==> src/rtl/fetch_pc_unit_if.sv <==
// Instruction-memory request/response bus between fetch_pc_unit (master) and imem (slave).
// One outstanding request at a time; responses carry no tag.
interface fetch_pc_unit_if;
    logic        imem_req_valid;
    logic        imem_req_ready;
    logic [31:0] imem_addr;
    logic        imem_rsp_valid;
    logic [31:0] imem_rsp_data;

    modport master (
        output imem_req_valid,
        output imem_addr,
        input  imem_req_ready,
        input  imem_rsp_valid,
        input  imem_rsp_data
    );

    modport slave (
        input  imem_req_valid,
        input  imem_addr,
        output imem_req_ready,
        output imem_rsp_valid,
        output imem_rsp_data
    );
endinterface

==> src/rtl/fetch_pc_unit.sv <==
// RV32I program counter and fetch sequencer: one imem request per instruction, held for decode until retire.
// Optional feature macro MISALIGN_TRAP_EN: misaligned redirect traps into FAULT instead of being force-aligned.
module fetch_pc_unit #(
    parameter logic [31:0] RESET_PC = 32'h0000_0000
) (
    input  logic                   clk,
    input  logic                   rst_n,
    input  logic [31:0]            PC_IN,
    input  logic                   redirect,
    input  logic                   inst_ack,
    input  logic                   flush,
    input  logic [31:0]            flush_pc,
    fetch_pc_unit_if.master        imem,
    output logic [31:0]            PC,
    output logic [31:0]            inst,
    output logic                   inst_valid,
    output logic                   fetch_fault
);

    typedef enum logic [2:0] {
        ST_IDLE,
        ST_REQ,
        ST_WAIT,
        ST_VALID
`ifdef MISALIGN_TRAP_EN
        , ST_FAULT
`endif
    } state_t;

    state_t      r_state;
    state_t      w_next_state;
    logic [31:0] r_pc;
    logic [31:0] r_inst;
    logic        r_drop;
    logic        w_flush;
    logic        w_retire;
    logic        w_rsp_take;
    logic [31:0] w_redirect_pc;

    // IDLE ignores flush: it only exists for the single cycle after reset release.
    assign w_flush    = flush && (r_state != ST_IDLE);
    assign w_retire   = (r_state == ST_VALID) && inst_ack && !flush;
    assign w_rsp_take = (r_state == ST_WAIT) && imem.imem_rsp_valid && !r_drop && !flush;

`ifdef MISALIGN_TRAP_EN
    logic w_misaligned;
    assign w_redirect_pc = PC_IN;
    assign w_misaligned  = redirect && (PC_IN[1:0] != 2'b00);
`else
    assign w_redirect_pc = PC_IN & ~32'h3;
`endif

    // NOTE: every state element uses <= so all registers see pre-edge values regardless of block order.
    always_ff @(posedge clk or negedge rst_n) begin
        if (!rst_n) begin
            r_state <= ST_IDLE;
        end else begin
            r_state <= w_next_state;
        end
    end

    // NOTE: w_next_state is defaulted before the case so no path leaves it unassigned (no latch).
    always_comb begin
        w_next_state = r_state;
        case (r_state)
            ST_IDLE:  w_next_state = ST_REQ;
            ST_REQ:   if (imem.imem_req_ready) w_next_state = ST_WAIT;
            ST_WAIT: begin
                if (imem.imem_rsp_valid) begin
                    w_next_state = (r_drop || flush) ? ST_REQ : ST_VALID;
                end
            end
            ST_VALID: begin
                if (flush) begin
                    w_next_state = ST_REQ;
                end else if (inst_ack) begin
`ifdef MISALIGN_TRAP_EN
                    w_next_state = w_misaligned ? ST_FAULT : ST_REQ;
`else
                    w_next_state = ST_REQ;
`endif
                end
            end
`ifdef MISALIGN_TRAP_EN
            ST_FAULT: if (flush) w_next_state = ST_REQ;
`endif
            default:  w_next_state = ST_IDLE;
        endcase
    end

    // A request accepted alongside flush, or a flush while waiting, leaves one response to discard.
    always_ff @(posedge clk or negedge rst_n) begin
        if (!rst_n) begin
            r_pc   <= RESET_PC;
            r_inst <= 32'h0;
            r_drop <= 1'b0;
        end else begin
            if (w_flush) begin
                r_pc <= flush_pc;
            end else if (w_retire) begin
                r_pc <= redirect ? w_redirect_pc : r_pc + 32'd4;
            end

            if (w_rsp_take) begin
                r_inst <= imem.imem_rsp_data;
            end

            if (r_state == ST_REQ) begin
                if (imem.imem_req_ready && flush) r_drop <= 1'b1;
            end else if (r_state == ST_WAIT) begin
                if (imem.imem_rsp_valid)  r_drop <= 1'b0;
                else if (flush)           r_drop <= 1'b1;
            end
        end
    end

    always_comb begin
        imem.imem_req_valid = (r_state == ST_REQ);
        imem.imem_addr      = r_pc;
        PC                  = r_pc;
        inst                = r_inst;
        inst_valid          = (r_state == ST_VALID);
`ifdef MISALIGN_TRAP_EN
        fetch_fault         = (r_state == ST_FAULT);
`else
        fetch_fault         = 1'b0;
`endif
    end

endmodule
==> src/flat_wrapper.sv <==
// flat-port wrapper written by rule: the top's interface ports become plain ports
module fetch_pc_unit_flat 
#(
    parameter logic [31:0] RESET_PC = 32'h0000_0000
)
  (clk, rst_n, PC_IN, redirect, inst_ack, flush, flush_pc, PC, inst, inst_valid, fetch_fault, imem_imem_req_valid, imem_imem_addr, imem_imem_req_ready, imem_imem_rsp_valid, imem_imem_rsp_data);
  fetch_pc_unit_if imem_i ();
  input  logic clk;
  input  logic rst_n;
  input  logic [31:0] PC_IN;
  input  logic redirect;
  input  logic inst_ack;
  input  logic flush;
  input  logic [31:0] flush_pc;
  output logic [31:0] PC;
  output logic [31:0] inst;
  output logic inst_valid;
  output logic fetch_fault;
  output wire logic [$bits(imem_i.imem_req_valid)-1:0] imem_imem_req_valid;
  output wire logic [$bits(imem_i.imem_addr)-1:0] imem_imem_addr;
  input wire logic [$bits(imem_i.imem_req_ready)-1:0] imem_imem_req_ready;
  input wire logic [$bits(imem_i.imem_rsp_valid)-1:0] imem_imem_rsp_valid;
  input wire logic [$bits(imem_i.imem_rsp_data)-1:0] imem_imem_rsp_data;
  assign imem_imem_req_valid = imem_i.imem_req_valid;
  assign imem_imem_addr = imem_i.imem_addr;
  assign imem_i.imem_req_ready = imem_imem_req_ready;
  assign imem_i.imem_rsp_valid = imem_imem_rsp_valid;
  assign imem_i.imem_rsp_data = imem_imem_rsp_data;
  fetch_pc_unit #(.RESET_PC(RESET_PC)) u_core (.clk(clk), .rst_n(rst_n), .PC_IN(PC_IN), .redirect(redirect), .inst_ack(inst_ack), .flush(flush), .flush_pc(flush_pc), .imem(imem_i), .PC(PC), .inst(inst), .inst_valid(inst_valid), .fetch_fault(fetch_fault));
endmodule
==> config.mk <==
export PLATFORM = ihp-sg13g2
export DESIGN_NAME = fetch_pc_unit_flat
export DESIGN_NICKNAME = d
export VERILOG_FILES = /design/src/rtl/fetch_pc_unit_if.sv /design/src/rtl/fetch_pc_unit.sv /design/src/flat_wrapper.sv
export SDC_FILE = /design/constraint.sdc
export NUM_CORES = 1
export LEC_CHECK = 0
export ABC_AREA = 1
export BUFFER_PORTS_ARGS = -buffer_cell sg13g2_buf_2
export CORE_MARGIN = 20
export CORE_UTILIZATION = 40
export CTS_BUF_LIST = sg13g2_buf_4 sg13g2_buf_8
export DETAILED_ROUTE_END_ITERATION = 16
export PLACE_DENSITY = 0.81
export SYNTH_ARGS = -nofsm -noshare
export SYNTH_HDL_FRONTEND = slang
export SYNTH_SLANG_ARGS = --single-unit
==> constraint.sdc <==
create_clock -name clk -period 3.48 [get_ports clk]
set_input_delay 0.522 -clock clk [delete_from_list [all_inputs] [get_ports clk]]
set_output_delay 0.522 -clock clk [all_outputs]
set_load 0.005 [all_outputs]
==> ihp-sg13g2_excerpts/config.mk <==
# Some lines of ihp-sg13g2/config.mk
# A value set with ?= is a default, which the design's own settings replace.
export DONT_USE_CELLS += \
sg13g2_lgcp_1 \
sg13g2_sighold \
sg13g2_slgcp_1 \
sg13g2_dfrbp_2
export IO_PLACER_V ?= Metal2
export IO_PLACER_H ?= Metal3
export CORE_MARGIN ?= 17.5
export PLACE_DENSITY ?= 0.65
export MIN_ROUTING_LAYER    ?= Metal2
export MAX_ROUTING_LAYER    ?= Metal5
==> ihp-sg13g2_excerpts/tech.lef <==
# Some lines of ihp-sg13g2/lef/sg13g2_tech.lef
LAYER Metal1
  TYPE ROUTING ;
  DIRECTION HORIZONTAL ;
  PITCH 0.42 ;
  WIDTH 0.16 ;
END Metal1
LAYER Metal2
  TYPE ROUTING ;
  DIRECTION VERTICAL ;
  PITCH 0.48 ;
  WIDTH 0.20 ;
END Metal2
LAYER Metal3
  TYPE ROUTING ;
  DIRECTION HORIZONTAL ;
  PITCH 0.42 ;
  WIDTH 0.20 ;
END Metal3
LAYER Metal4
  TYPE ROUTING ;
  DIRECTION VERTICAL ;
  PITCH 0.48 ;
  WIDTH 0.20 ;
END Metal4
LAYER Metal5
  TYPE ROUTING ;
  DIRECTION HORIZONTAL ;
  PITCH 0.42 ;
  WIDTH 0.20 ;
END Metal5
# Some lines of ihp-sg13g2/lef/sg13g2_stdcell.lef
SITE CoreSite
  CLASS CORE ;
  SIZE 0.48 BY 3.78 ;
END CoreSite
==> ihp-sg13g2_excerpts/setRC.tcl <==
# Some lines of ihp-sg13g2/setRC.tcl
# Resistance in kohm and capacitance in pF, per um of wire. Final timing uses extracted values instead.
set_layer_rc -layer Metal2 -resistance 2.53519E-03 -capacitance 1.69121E-04
set_layer_rc -layer Metal3 -resistance 1.54329E-03 -capacitance 1.82832E-04
set_layer_rc -layer Metal4 -resistance 6.31424E-04 -capacitance 1.66454E-04
set_layer_rc -layer Metal5 -resistance 6.84051E-04 -capacitance 8.57431E-05
set_wire_rc -signal -resistance 2.07259E-03 -capacitance 1.73072E-04
set_wire_rc -clock -resistance 2.48603E-03 -capacitance 1.44812E-04
==> ihp-sg13g2_excerpts/cells.lib <==
/* Excerpt of the cell library that the flow read, with its values unchanged. Cells: for some kinds
   of gate, the type with the most total area after synthesis of run 1. Some cells of the worst
   setup path after layout of run 1 are included. Some of that path's arcs have their delay table,
   in full. The other tables are samples, cut to their first index points. Everything else is left
   out. */
/* ihp-sg13g2/lib/sg13g2_stdcell_typ_1p20V_25C.lib */
library (sg13g2_stdcell_typ_1p20V_25C) {
  delay_model : table_lookup;
  capacitive_load_unit (1,pf);
  leakage_power_unit : "1pW";
  time_unit : "1ns";
  voltage_unit : "1V";
  nom_temperature : 25;
  nom_voltage : 1.2;
  operating_conditions (sg13g2_stdcell_typ_1p20V_25C) {
    process : 1;
    temperature : 25;
    voltage : 1.2;
  }
  power_lut_template (POWER_7x7ds1) {
    variable_1 : input_transition_time;
    variable_2 : total_output_net_capacitance;
  }
  lu_table_template (TIMING_DELAY_7x7ds1) {
    variable_1 : input_net_transition;
    variable_2 : total_output_net_capacitance;
  }
  power_lut_template (passive_POWER_7x1ds1) {
    variable_1 : input_transition_time;
  }
  cell (sg13g2_dfrbpq_1) {
    area : 48.9888;
    cell_leakage_power : 510.516;
    pin (Q) {
      direction : "output";
      function : "IQ";
    }
    pin (CLK) {
      direction : "input";
      capacitance : 0.00276968;
      internal_power () {
        rise_power (passive_POWER_7x1ds1) {
          index_1 ("0.0186, 0.0966");
          values ( \
            "0.0110468, 0.0106605" \
          );
        }
      }
    }
    pin (D) {
      direction : "input";
      capacitance : 0.00141962;
    }
    pin (RESET_B) {
      direction : "input";
      capacitance : 0.00508666;
    }
    ff (IQ,IQN) {
      clear : "RESET_B'";
      clocked_on : "CLK";
      next_state : "D";
    }
  }
  cell (sg13g2_mux2_1) {
    area : 18.144;
    cell_leakage_power : 246.339;
    pin (X) {
      direction : "output";
      function : "(!S*A0)+(S*A1)";
      internal_power () {
        related_pin : "S";
        rise_power (POWER_7x7ds1) {
          index_1 ("0.0186, 0.0966, 0.174");
          index_2 ("0.001, 0.0234");
          values ( \
            "0.00907677, 0.00945737", \
            "0.00898543, 0.00934673", \
            "0.00895423, 0.00924473" \
          );
        }
      }
    }
    pin (A0) {
      direction : "input";
      capacitance : 0.00278055;
    }
    pin (A1) {
      direction : "input";
      capacitance : 0.00288461;
    }
    pin (S) {
      direction : "input";
      capacitance : 0.00505031;
    }
  }
  cell (sg13g2_nand2_1) {
    area : 7.2576;
    pin (Y) {
      direction : "output";
      function : "!(A*B)";
      timing () {
        related_pin : "A";
        timing_sense : negative_unate;
        timing_type : combinational;
        cell_fall (TIMING_DELAY_7x7ds1) {
          index_1 ("0.0186, 0.0966, 0.174, 0.3294, 0.6408, 1.263, 2.5074");
          index_2 ("0.001, 0.0234, 0.039, 0.0648, 0.108, 0.18, 0.3");
          values ( \
            "0.0301493, 0.124142, 0.187883, 0.29313, 0.469409, 0.762919, 1.25192", \
            "0.0529312, 0.165599, 0.230177, 0.335584, 0.511926, 0.805905, 1.2946", \
            "0.0657727, 0.201198, 0.27019, 0.377409, 0.55381, 0.84744, 1.33675", \
            "0.083334, 0.257155, 0.338092, 0.455491, 0.636576, 0.930417, 1.41947", \
            "0.108238, 0.339725, 0.442995, 0.58445, 0.789091, 1.09727, 1.58804", \
            "0.142924, 0.458353, 0.594399, 0.778627, 1.03151, 1.38982, 1.91688", \
            "0.191579, 0.617376, 0.80621, 1.05328, 1.38733, 1.84044, 2.47157" \
          );
        }
      }
    }
    pin (A) {
      direction : "input";
      capacitance : 0.00288593;
    }
    pin (B) {
      direction : "input";
      capacitance : 0.00297812;
    }
  }
  cell (sg13g2_nor3_2) {
    area : 16.3296;
    pin (Y) {
      direction : "output";
      function : "!(A+B+C)";
      timing () {
        related_pin : "C";
        timing_sense : negative_unate;
        timing_type : combinational;
        cell_rise (TIMING_DELAY_7x7ds1) {
          index_1 ("0.0186, 0.0966, 0.174, 0.3294, 0.6408, 1.263, 2.5074");
          index_2 ("0.001, 0.0468, 0.078, 0.1296, 0.216, 0.36, 0.6");
          values ( \
            "0.0462979, 0.253526, 0.390759, 0.617562, 0.997037, 1.62928, 2.68308", \
            "0.0695274, 0.282839, 0.420789, 0.648393, 1.02916, 1.66096, 2.71514", \
            "0.0837911, 0.313448, 0.451341, 0.678827, 1.05892, 1.69223, 2.74592", \
            "0.103388, 0.372808, 0.514885, 0.74282, 1.1224, 1.75539, 2.80949", \
            "0.131708, 0.469908, 0.631673, 0.872589, 1.25616, 1.88833, 2.94145", \
            "0.171893, 0.606864, 0.806901, 1.08925, 1.50625, 2.1514, 3.20189", \
            "0.229713, 0.794729, 1.05377, 1.40776, 1.91268, 2.63493, 3.73142" \
          );
        }
      }
    }
    pin (A) {
      direction : "input";
      capacitance : 0.00575969;
    }
    pin (B) {
      direction : "input";
      capacitance : 0.0057518;
    }
    pin (C) {
      direction : "input";
      capacitance : 0.00557185;
    }
  }
  cell (sg13g2_o21ai_1) {
    area : 9.072;
    cell_leakage_power : 126.64;
    pin (Y) {
      direction : "output";
      function : "!((A1+A2)*B1)";
    }
    pin (A1) {
      direction : "input";
      capacitance : 0.00337155;
    }
    pin (A2) {
      direction : "input";
      capacitance : 0.0033406;
    }
    pin (B1) {
      direction : "input";
      capacitance : 0.00320963;
    }
  }
}
# --- Word level (Yosys, flattened, before mapping) ---
# Index checks and enable logic that the tools add are counted.
totals:
  regBits: 68
  latch_bits: 0
  ram_bits: 0
  mem_bits_ro: 0
  inputBits: 103
  elab_cells: 43
  memories: 0
op_classes:
  add_sub_neg: 1
  mul: 0
  div: 0
  n_lt_le_gt_ge: 0
  eq_ne: 7
  shifts: 0
  mux: 14
  bitwise: 0
  reduce_logical: 17
ops:
  columns: ["operator", "n"]
  rows:
  - ["$mux 32", 3]
  - ["$add 32x3->32 const B", 1]
  - ["$mux 3", 4]
  - ["$pmux 3 s4", 1]
  - ["$logic_and 1x1->1", 7]
  - ["$eq 3x2->1 const B", 2]
  - ["$reduce_and 3->1", 2]
  - ["$reduce_bool 3->1", 2]
  - ["$mux 1", 5]
  - ["$ne 2x1->1 const B", 2]
  - ["$reduce_bool 2->1", 2]
  - ["$eq 3x1->1 const B", 1]
  - ["$logic_not 3->1", 1]
  - ["$ne 3x3->1 const B", 1]
  - ["$logic_not 1->1", 2]
  - ["$mux 2", 1]
  - ["$ne 2x2->1 const B", 1]
  - ["$logic_or 1x1->1", 1]

# --- Depth between registers and ports, before layout ---
# Gate-level depths: netlist of run 1.
logic_depth:
  depth_word: 5
  depth_mapped: 18

# --- Worst setup path before layout of run 1 ---
# Ideal clock, no wire load.
synth_path:
  path_type: "reg2reg"
  from: "register u_core.r_pc[2] (netlist: u_core.PC[2])"
  to: "register u_core.r_pc[31] (netlist: u_core.PC[31])"
  setup_ns: 0.123
  arrival_ns: 2.225
  required_ns: 3.357
  setup_slack_ns: 1.132
  path_stages_with_launch: 17
  path_buffers: 0
  period_less_slack_ns: 2.348
  path_cell_list: "dfrbpq_1 > nand2_2 > nor3_2 > nand4_1 > nor3_2 > nand4_1 > nor3_2 > nand4_1 > nor3_2 > nand4_1 > nor3_2 > nand3_1 > nor2b_2 > nand3_1 > nand2b_1 > nand3_1 > a21oi_1"
synth_via:
  elab_chain_cells: 4
synth_rtl:
  columns: ["element", "line_no", "rtl"]
  rows:
  - ["start, declared", "fetch_pc_unit.sv:32", "logic [31:0] r_pc;"]
  - ["start signal, assigned", "fetch_pc_unit.sv:99", "r_pc <= flush_pc;"]
  - ["start signal, assigned", "fetch_pc_unit.sv:101", "r_pc <= redirect ? w_redirect_pc : r_pc + 32'd4;"]
  - ["$add 32x3->32", "fetch_pc_unit.sv:101", null]
  - ["$mux 32", "fetch_pc_unit.sv:101", null]
  - ["$mux 32", "fetch_pc_unit.sv:100", "end else if (w_retire) begin"]
  - ["$mux 32", "fetch_pc_unit.sv:98", "if (w_flush) begin"]
# Every way passes these cells. The select of a mux whose other input is x is not followed.
# A chain may end at the register's enable or synchronous reset.

# --- Worst setup path after layout of run 1 ---
layout_path:
  from: "register u_core.r_pc[2] (netlist: u_core.PC[2])"
  to: "register u_core.r_pc[30] (netlist: u_core.PC[30])"
# Same word-level chain as after synthesis.

# --- Cells and area after synthesis of run 1, for the excerpt's cell types ---
synth_cell_usage:
  columns: ["lib_cell", "n", "total_area_um2"]
  rows:
  - ["dfrbpq_1", 67, 3282.2]
  - ["mux2_1", 32, 580.6]
  - ["o21ai_1", 57, 517.1]
  - ["nand2_1", 45, 326.6]
  - ["nor3_2", 5, 81.6]
  - ["other types (17)", 243, 1950.4]
  - ["total", 449, 6738.6]

# --- Worst setup path after layout of run 1, arc by arc ---
# Loads are pin plus wire capacitance. Wire resistance can move a delay away from a plain table lookup.
layout_path_start:
  path_type: "reg2reg"
  launch_clk_at_ns: 0.3297
layout_path_arcs:
  columns: ["lib_cell", "pins", "edge_in_out", "input_wire_delay_ns", "in_slew_ns", "output_load_pF", "arc_delay_ns", "t_out_ns"]
  rows:
  - ["dfrbpq_1", "CLK -> Q", "rise -> rise", 0.0000, 0.0342, 0.0297, 0.2463, 0.5760]
  - ["nand2_2", "A -> Y", "rise -> fall", 0.0003, 0.1259, 0.0140, 0.0900, 0.6664]
  - ["nor3_2", "C -> Y", "fall -> rise", 0.0002, 0.0681, 0.0180, 0.1394, 0.8059]
  - ["nand4_1", "A -> Y", "rise -> fall", 0.0002, 0.1469, 0.0218, 0.2766, 1.0827]
  - ["nor3_2", "C -> Y", "fall -> rise", 0.0002, 0.2727, 0.0105, 0.1492, 1.2321]
  - ["nand4_1", "A -> Y", "rise -> fall", 0.0002, 0.1320, 0.0219, 0.2719, 1.5042]
  - ["nor3_2", "C -> Y", "fall -> rise", 0.0002, 0.2724, 0.0135, 0.1657, 1.6701]
  - ["nand4_1", "A -> Y", "rise -> fall", 0.0002, 0.1477, 0.0224, 0.2824, 1.9527]
  - ["nor3_2", "C -> Y", "fall -> rise", 0.0003, 0.2793, 0.0188, 0.1964, 2.1494]
  - ["nand4_1", "A -> Y", "rise -> fall", 0.0002, 0.1785, 0.0179, 0.2548, 2.4044]
  - ["nor3_2", "C -> Y", "fall -> rise", 0.0001, 0.2377, 0.0144, 0.1636, 2.5682]
  - ["nand3_1", "A -> Y", "rise -> fall", 0.0001, 0.1478, 0.0180, 0.2017, 2.7700]
  - ["nor2b_2", "A -> Y", "fall -> rise", 0.0001, 0.1818, 0.0070, 0.0856, 2.8557]
  - ["nand2_1", "A -> Y", "rise -> fall", 0.0000, 0.0714, 0.0079, 0.0782, 2.9340]
  - ["nand2_1", "A -> Y", "fall -> rise", 0.0000, 0.0633, 0.0041, 0.0454, 2.9794]
  - ["nand3_1", "A -> Y", "rise -> fall", 0.0000, 0.0351, 0.0067, 0.0846, 3.0640]
  - ["nand2_1", "A -> Y", "fall -> rise", 0.0001, 0.0849, 0.0038, 0.0509, 3.1150]
  - ["nand2_1", "A -> Y", "rise -> fall", 0.0000, 0.0385, 0.0047, 0.0524, 3.1674]
  - ["nand2_1", "A -> Y", "fall -> rise", 0.0000, 0.0430, 0.0028, 0.0348, 3.2023]
layout_path_end:
  arrival_ns: 3.2023
  required_ns: 3.6971
  setup_slack_ns: 0.4947

==> flow_summary.toml, run 1 <==
[status]
status = "complete, but fails checks"
violations = "max-fanout violations"

[synthesis]
synth-warning-count = 1
syn_nets = 552
synthTopCellsByCount = "dfrbpq_1, o21ai_1, buf_1"
synth_cells = 449
synth.distinct_cells = 22
synth_most_common_cell = "dfrbpq_1"
yosys.area.top_type_share_pct = 48.71
synth_area_sq_um = 6739
synth_area_leader_cell = "dfrbpq_1"
ys_ff_latch = 67
ys_top_cells_by_area = "dfrbpq_1, mux2_1, o21ai_1, a21oi_1, buf_1"
yosysSeqAreaShare_pct = 48.71
ys.flop_type = "dfrbpq_1"
syn-mean-instance-area_sq_um = 15.01

[power]
power_density_nw_per_um2 = 385.3
total_power_mw = 3.422
leakage_nw = 507.5
worst_ir_drop_vdd_v = 0.003479

[setup_path]
worst_setup_path_end_kind = "register"
cp.arrival_ns = 3.20
required_ns = 3.70
worst_r2r_path_depth = 18
worstPathMaxFanout = 6
crit_type = "register to register"
startpoint_type = "register"

[cells_and_area]
nNetsFinal = 753
antenna_cells = 0
area_growth_pct = 31.80
fin_util_pct = 54.94
drive_gt1_share_pct = 33.74

[timing]
tns_ns = 0
hold_viol = 0
setup_viol = 0
rsz0062_at_grt = "no"
max_clock_freq_mhz = 335.0
skew_ns = 0.003297
setup_slack_ns = 0.4947
drv_fanout = 1
finalCritPeriodShare_pct = 85.78
holdWs_ns = 0.3088
slew_viol_final = 0
fin_crit_ns = 2.985
relSlewSlack_pct = 86.37
worst_pin_slew_ns = 0.3417

[clocking]
cts.sinks = 67
ctsResizeCount = 0
cts_buffers = 17
postCtsSetupRepairBufs = 0
clock_latency_ns = 0.33
clock-root-buffer = "buf_4"
h-tree-depth = 4
cts_tree = "built"
worst_setup_hold_path_clk_slew_ns = 0.03
postCtsHoldBufs = 0
clockBufferDepth = 2

[placement]
hpwl_microns = 15490
io_buffer_count = 198
pre_cts_slack_ns = 0.5841
gp_congestion = 0.5713

[global_routing]
antenna_found_initial = 0
grt_max_degree = 17
grt_overflow = 0
grt_usage_pct = 8.821
grt_pass1_vias = 3907
grt_pass1_wl_microns = 28020

[routing]
drt_iter0_drc = 209
viasPerCell = 5.708
drcViolationCount = 0
wl_metal2_microns = 10400
drtPass1Iterations = 4
wl_microns = 18840
metal3_wirelength_microns = 7860
antenna_left = 0
metal4_length_microns = 571
vias = 3773
wl_per_cell_microns = 28.49

[job]
drv_cap = 0

[floorplanning]
start_util_pct = 41.68
nWellTaps = 0
die_w_microns = 169.8
dieArea_sq_um = 28830
pin_count = 202
row_count = 33
chipHeight_microns = 169.8
core-area_sq_um = 16170

[min_path]
hold_path.class = "register to register"
hold_depth = 2
through the flow:
step	cells	instance area [sq um]
detailed placement	631	8419
finish	661	8881
CTS	661	8881
global placement	631	8419
floorplan	449	6739
global route	661	8881
worst max-delay path, stage by stage, from the launching register on:
cell and delay [ns]:
dfrbpq_1 0.25, nand2_2 0.09, nor3_2 0.14, nand4_1 0.28, nor3_2 0.15, nand4_1 0.27, nor3_2 0.17, nand4_1 0.28
nor3_2 0.20, nand4_1 0.25, nor3_2 0.16, nand3_1 0.20, nor2b_2 0.09, nand2_1 0.08, nand2_1 0.05, nand3_1 0.08
nand2_1 0.05, nand2_1 0.05, nand2_1 0.03
cell usage in the layout, fill, tap and decap left out:
cell,netlist,layout
a21o_1,8,8
a21oi_1,47,47
a22oi_1,1,1
and3_1,2,2
buf_1,55,39
buf_2,0,198
buf_4,0,1
buf_8,0,16
dfrbpq_1,67,67
inv_1,50,63
inv_2,1,1
mux2_1,32,32
nand2_1,45,45
nand2_2,1,1
nand2b_1,5,5
nand3_1,33,33
nand4_1,5,5
nor2_1,24,24
nor2b_1,1,1
nor2b_2,1,1
nor3_1,4,4
nor3_2,5,5
o21ai_1,57,57
tielo,1,1
xnor2_1,4,4
flip-flops by register name (all words and copies together), names as in the netlist:
| signal | count |
|---|---|
| u_core.r_state | 2 |
| u_core.inst | 32 |
| u_core.PC | 32 |
| u_core.r_drop | 1 |
power breakdown:
| part | switching [mW] | internal, mW |
|---|---|---|
| logic | 0.528 | 0.545 |
| clock network | 0.232 | 0.357 |
| registers | 0.195 | 1.56 |
area by class of cell:
class / instances / area (sq um)
clock buffer: 17 / 391.9
multi-input combinational: 275 / 2771
clock inverter: 13 / 70.76
inverter: 51 / 279.4
fill: 936 / 7285
sequential: 67 / 3282
tie: 1 / 7.258
timing repair buffer: 237 / 2079
per-layer routing:
| layer | up-vias | track usage (%) | part of all wire (%) |
|---|---|---|---|
| Metal4 | 0 | 0.1436 | 3.0 |
| Metal3 | 115 | 12.92 | 42 |
| Metal1 | 1934 | - | - |
| Metal5 | - | 0 | 0 |
| Metal2 | 1724 | 23.53 | 55 |
final timing paths:
kind	end	start	slack, ns
setup reg to reg	u_core.PC[30]$_DFFE_PN0P_	u_core.PC[2]$_DFFE_PN0P_	0.49
max in group asynchronous	u_core.PC[0]$_DFFE_PN0P_	rst_n	2.24
min in group asynchronous	u_core.inst[28]$_DFFE_PN0P_	rst_n	0.41
hold reg to reg	u_core.PC[0]$_DFFE_PN0P_	u_core.PC[0]$_DFFE_PN0P_	0.31
hold / removal	u_core.PC[0]$_DFFE_PN0P_	u_core.PC[0]$_DFFE_PN0P_	0.31
setup / recovery	u_core.PC[30]$_DFFE_PN0P_	u_core.PC[2]$_DFFE_PN0P_	0.49
cell families after synthesis:
kind of cell	synth area share (%)
flip-flops	48.71
AND/OR/NAND/NOR	15.97
multiplexers	8.616
XOR/XNOR	0.8616
AO/OA/AOI/OAI	15.67
buffers and inverters	10.07
other	0.1077
Note: power is estimated with default switching activity, not from simulation.
==> run 2, diff against run 1 <==
==> constraint.sdc (replaced) <==
create_clock -name clk -period 3.48 [get_ports clk]
set_input_delay 0.348 -clock clk [delete_from_list [all_inputs] [get_ports clk]]
set_output_delay 0.348 -clock clk [all_outputs]
set_load 0.005 [all_outputs]
==> run 2 against run 1 <==
Effect of this change:
- the run still ends with max-fanout violations unresolved
- maximum frequency is 3.1% higher
- non-clock buffer count fell by 1
- clock power barely moved
- global-route usage decreased by 0.26 points
- routed wire length fell by 1.2%
- first-iteration DRC count decreased by 31%
- cell area barely moved
- flip-flop and latch count unchanged
- setup slack gained 0.090 ns
- register-to-register slack improved by 0.09 ns
- hold slack got worse by 0.12 ns
- sequential power is essentially flat
- critical endpoint unchanged
- largest power group unchanged
- highest routed layer unchanged
==> flow_summary.toml, run 2 (same netlist as run 1, synthesis figures left out) <==
[cells_and_area]
layout_common_cells = "buf_2, dfrbpq_1, inv_1"
instances_no_fill = 660
area_growth_pct = 31.69
nFillCells = 932
nNetsFinal = 752
drive_gt1_share_pct = 33.79
layout_commonest_cell = "buf_2"
antenna_cells = 0

[global_routing]
grt_overflow = 0
grt_pass1_wl_microns = 27450
antenna_found_initial = 0
grt_pass1_vias = 3876
grt_max_degree = 17
grt_usage_pct = 8.558

[setup_path]
crit_start = "u_core.PC[2]$_DFFE_PN0P_"
cp.arrival_ns = 3.11
rr_startpoint = "u_core.PC[2]$_DFFE_PN0P_"
crit_type = "register to register"
required_ns = 3.69
worst_setup_path_end_kind = "register"
r2r_end = "u_core.PC[30]$_DFFE_PN0P_"
reg2reg_slack_ns = 0.58
worst_r2r_path_depth = 18
startpoint_type = "register"
worstPathMaxFanout = 6

[power]
clkPwrFrac_pct = 17.2
power_frac_comb_pct = 31.2
p_int_mw = 2.466
leakage_nw = 508.6
worst_ir_drop_vdd_v = 0.003743
p_sw_share_pct = 27.88
p_switching_uw = 953.1
power_density_nw_per_um2 = 385.3
power_frac_seq_pct = 51.6

[floorplanning]
nWellTaps = 0
core-area_sq_um = 16170
dieArea_sq_um = 28830
row_count = 33
chipHeight_microns = 169.8
pin_count = 202
start_util_pct = 41.68
die_w_microns = 169.8

[timing]
fin_crit_ns = 2.895
setup_viol = 0
tns_ns = 0
max_clock_freq_mhz = 345.4
skew_ns = 0.005335
finalCritPeriodShare_pct = 83.20
setup_slack_ns = 0.5846
rsz0062_at_grt = "no"
slew_viol_final = 0
relSlewSlack_pct = 86.64
drv_fanout = 1
hold_viol = 0
worst_pin_slew_ns = 0.3349

[routing]
drt_iter0_drc = 145
viasPerCell = 5.624
vias = 3712
wl_microns = 18610
drcViolationCount = 0
drtPass1Iterations = 4
antenna_left = 0
wl_per_cell_microns = 28.20

[clocking]
cts_buffers = 17
ctsResizeCount = 0
postCtsHoldBufs = 0
worst_setup_hold_path_clk_slew_ns = 0.03
h-tree-depth = 4
clock_latency_ns = 0.33
clock-root-buffer = "buf_4"
cts.sinks = 67
clockBufferDepth = 2
cts_tree = "built"
postCtsSetupRepairBufs = 0

[status]
status = "complete, but fails checks"
violations = "max-fanout violations"

[placement]
hpwl_microns = 15330
dp_cells = 630
pre_cts_slack_ns = 0.6090
io_buffer_count = 198
gp_congestion = 0.5694

[min_path]
hold_depth = 2
hold_path.class = "input port to register"
worstHoldStart = "imem_imem_req_ready"
hold-path-endpoint = "u_core.r_state[0]$_DFFE_PN0P_"

[job]
drv_cap = 0
[run 2: area by class of cell]
class	instances	area [sq um]	share of cell area, %
clock inverter	13	70.76	0.7974
inverter	51	279.4	3.149
timing repair buffer	236	2072	23.35
multi-input combinational	275	2771	31.22
tie	1	7.258	0.08178
sequential	67	3282	36.99
clock buffer	17	391.9	4.416
[run 2: worst max path at each step]
stage / cells past startpoint / slack (ns) / end
5_1_grt: 18 / 0.22 / u_core.PC[30]$_DFFE_PN0P_
6_report: 18 / 0.58 / u_core.PC[30]$_DFFE_PN0P_
2_1_floorplan: 16 / 1.13 / u_core.PC[31]$_DFFE_PN0P_
4_1_cts: 18 / 0.59 / u_core.PC[30]$_DFFE_PN0P_
3_5_place_dp: 18 / 0.61 / u_core.PC[30]$_DFFE_PN0P_
3_3_place_gp: 18 / 0.74 / u_core.PC[30]$_DFFE_PN0P_
[run 2: metal layers]
layer | global-route usage (%) | routed length, microns
Metal2 | 22.84 | 10530
Metal3 | 12.63 | 7766
Metal4 | 0 | 311
Metal5 | 0 | 0
[run 2: power by group through the flow]
stage	clock network, mW	registers, mW	logic [mW]
global route	0.631	1.80	1.18
CTS	0.601	1.77	1.08
global placement	0	1.75	1.05
floorplan	0	1.73	0.541
finish	0.587	1.76	1.07
detailed placement	0	1.77	1.08
[run 2: critical path, stage by stage, from the launching register on]
cell and delay (ns):
dfrbpq_1 0.25, nand2_2 0.09, nor3_2 0.13, nand4_1 0.28, nor3_2 0.16, nand4_1 0.24, nor3_2 0.15, nand4_1 0.26
nor3_2 0.19, nand4_1 0.25, nor3_2 0.17, nand3_1 0.20, nor2b_2 0.09, nand2_1 0.08, nand2_1 0.05, nand3_1 0.07
nand2_1 0.04, nand2_1 0.05, nand2_1 0.03
[run 2: per-stage QoR]
stage	total power, mW	hold WS [ns]	utilization [%]	instance area (sq um)
2_1_floorplan	2.267	0.2668	-	6739
3_3_place_gp	2.802	0.2814	52.03	8412
3_5_place_dp	2.849	0.2833	52.03	8412
4_1_cts	3.450	0.1775	54.89	8874
5_1_grt	3.615	0.1829	54.89	8874
6_report	3.419	0.1858	54.89	8874
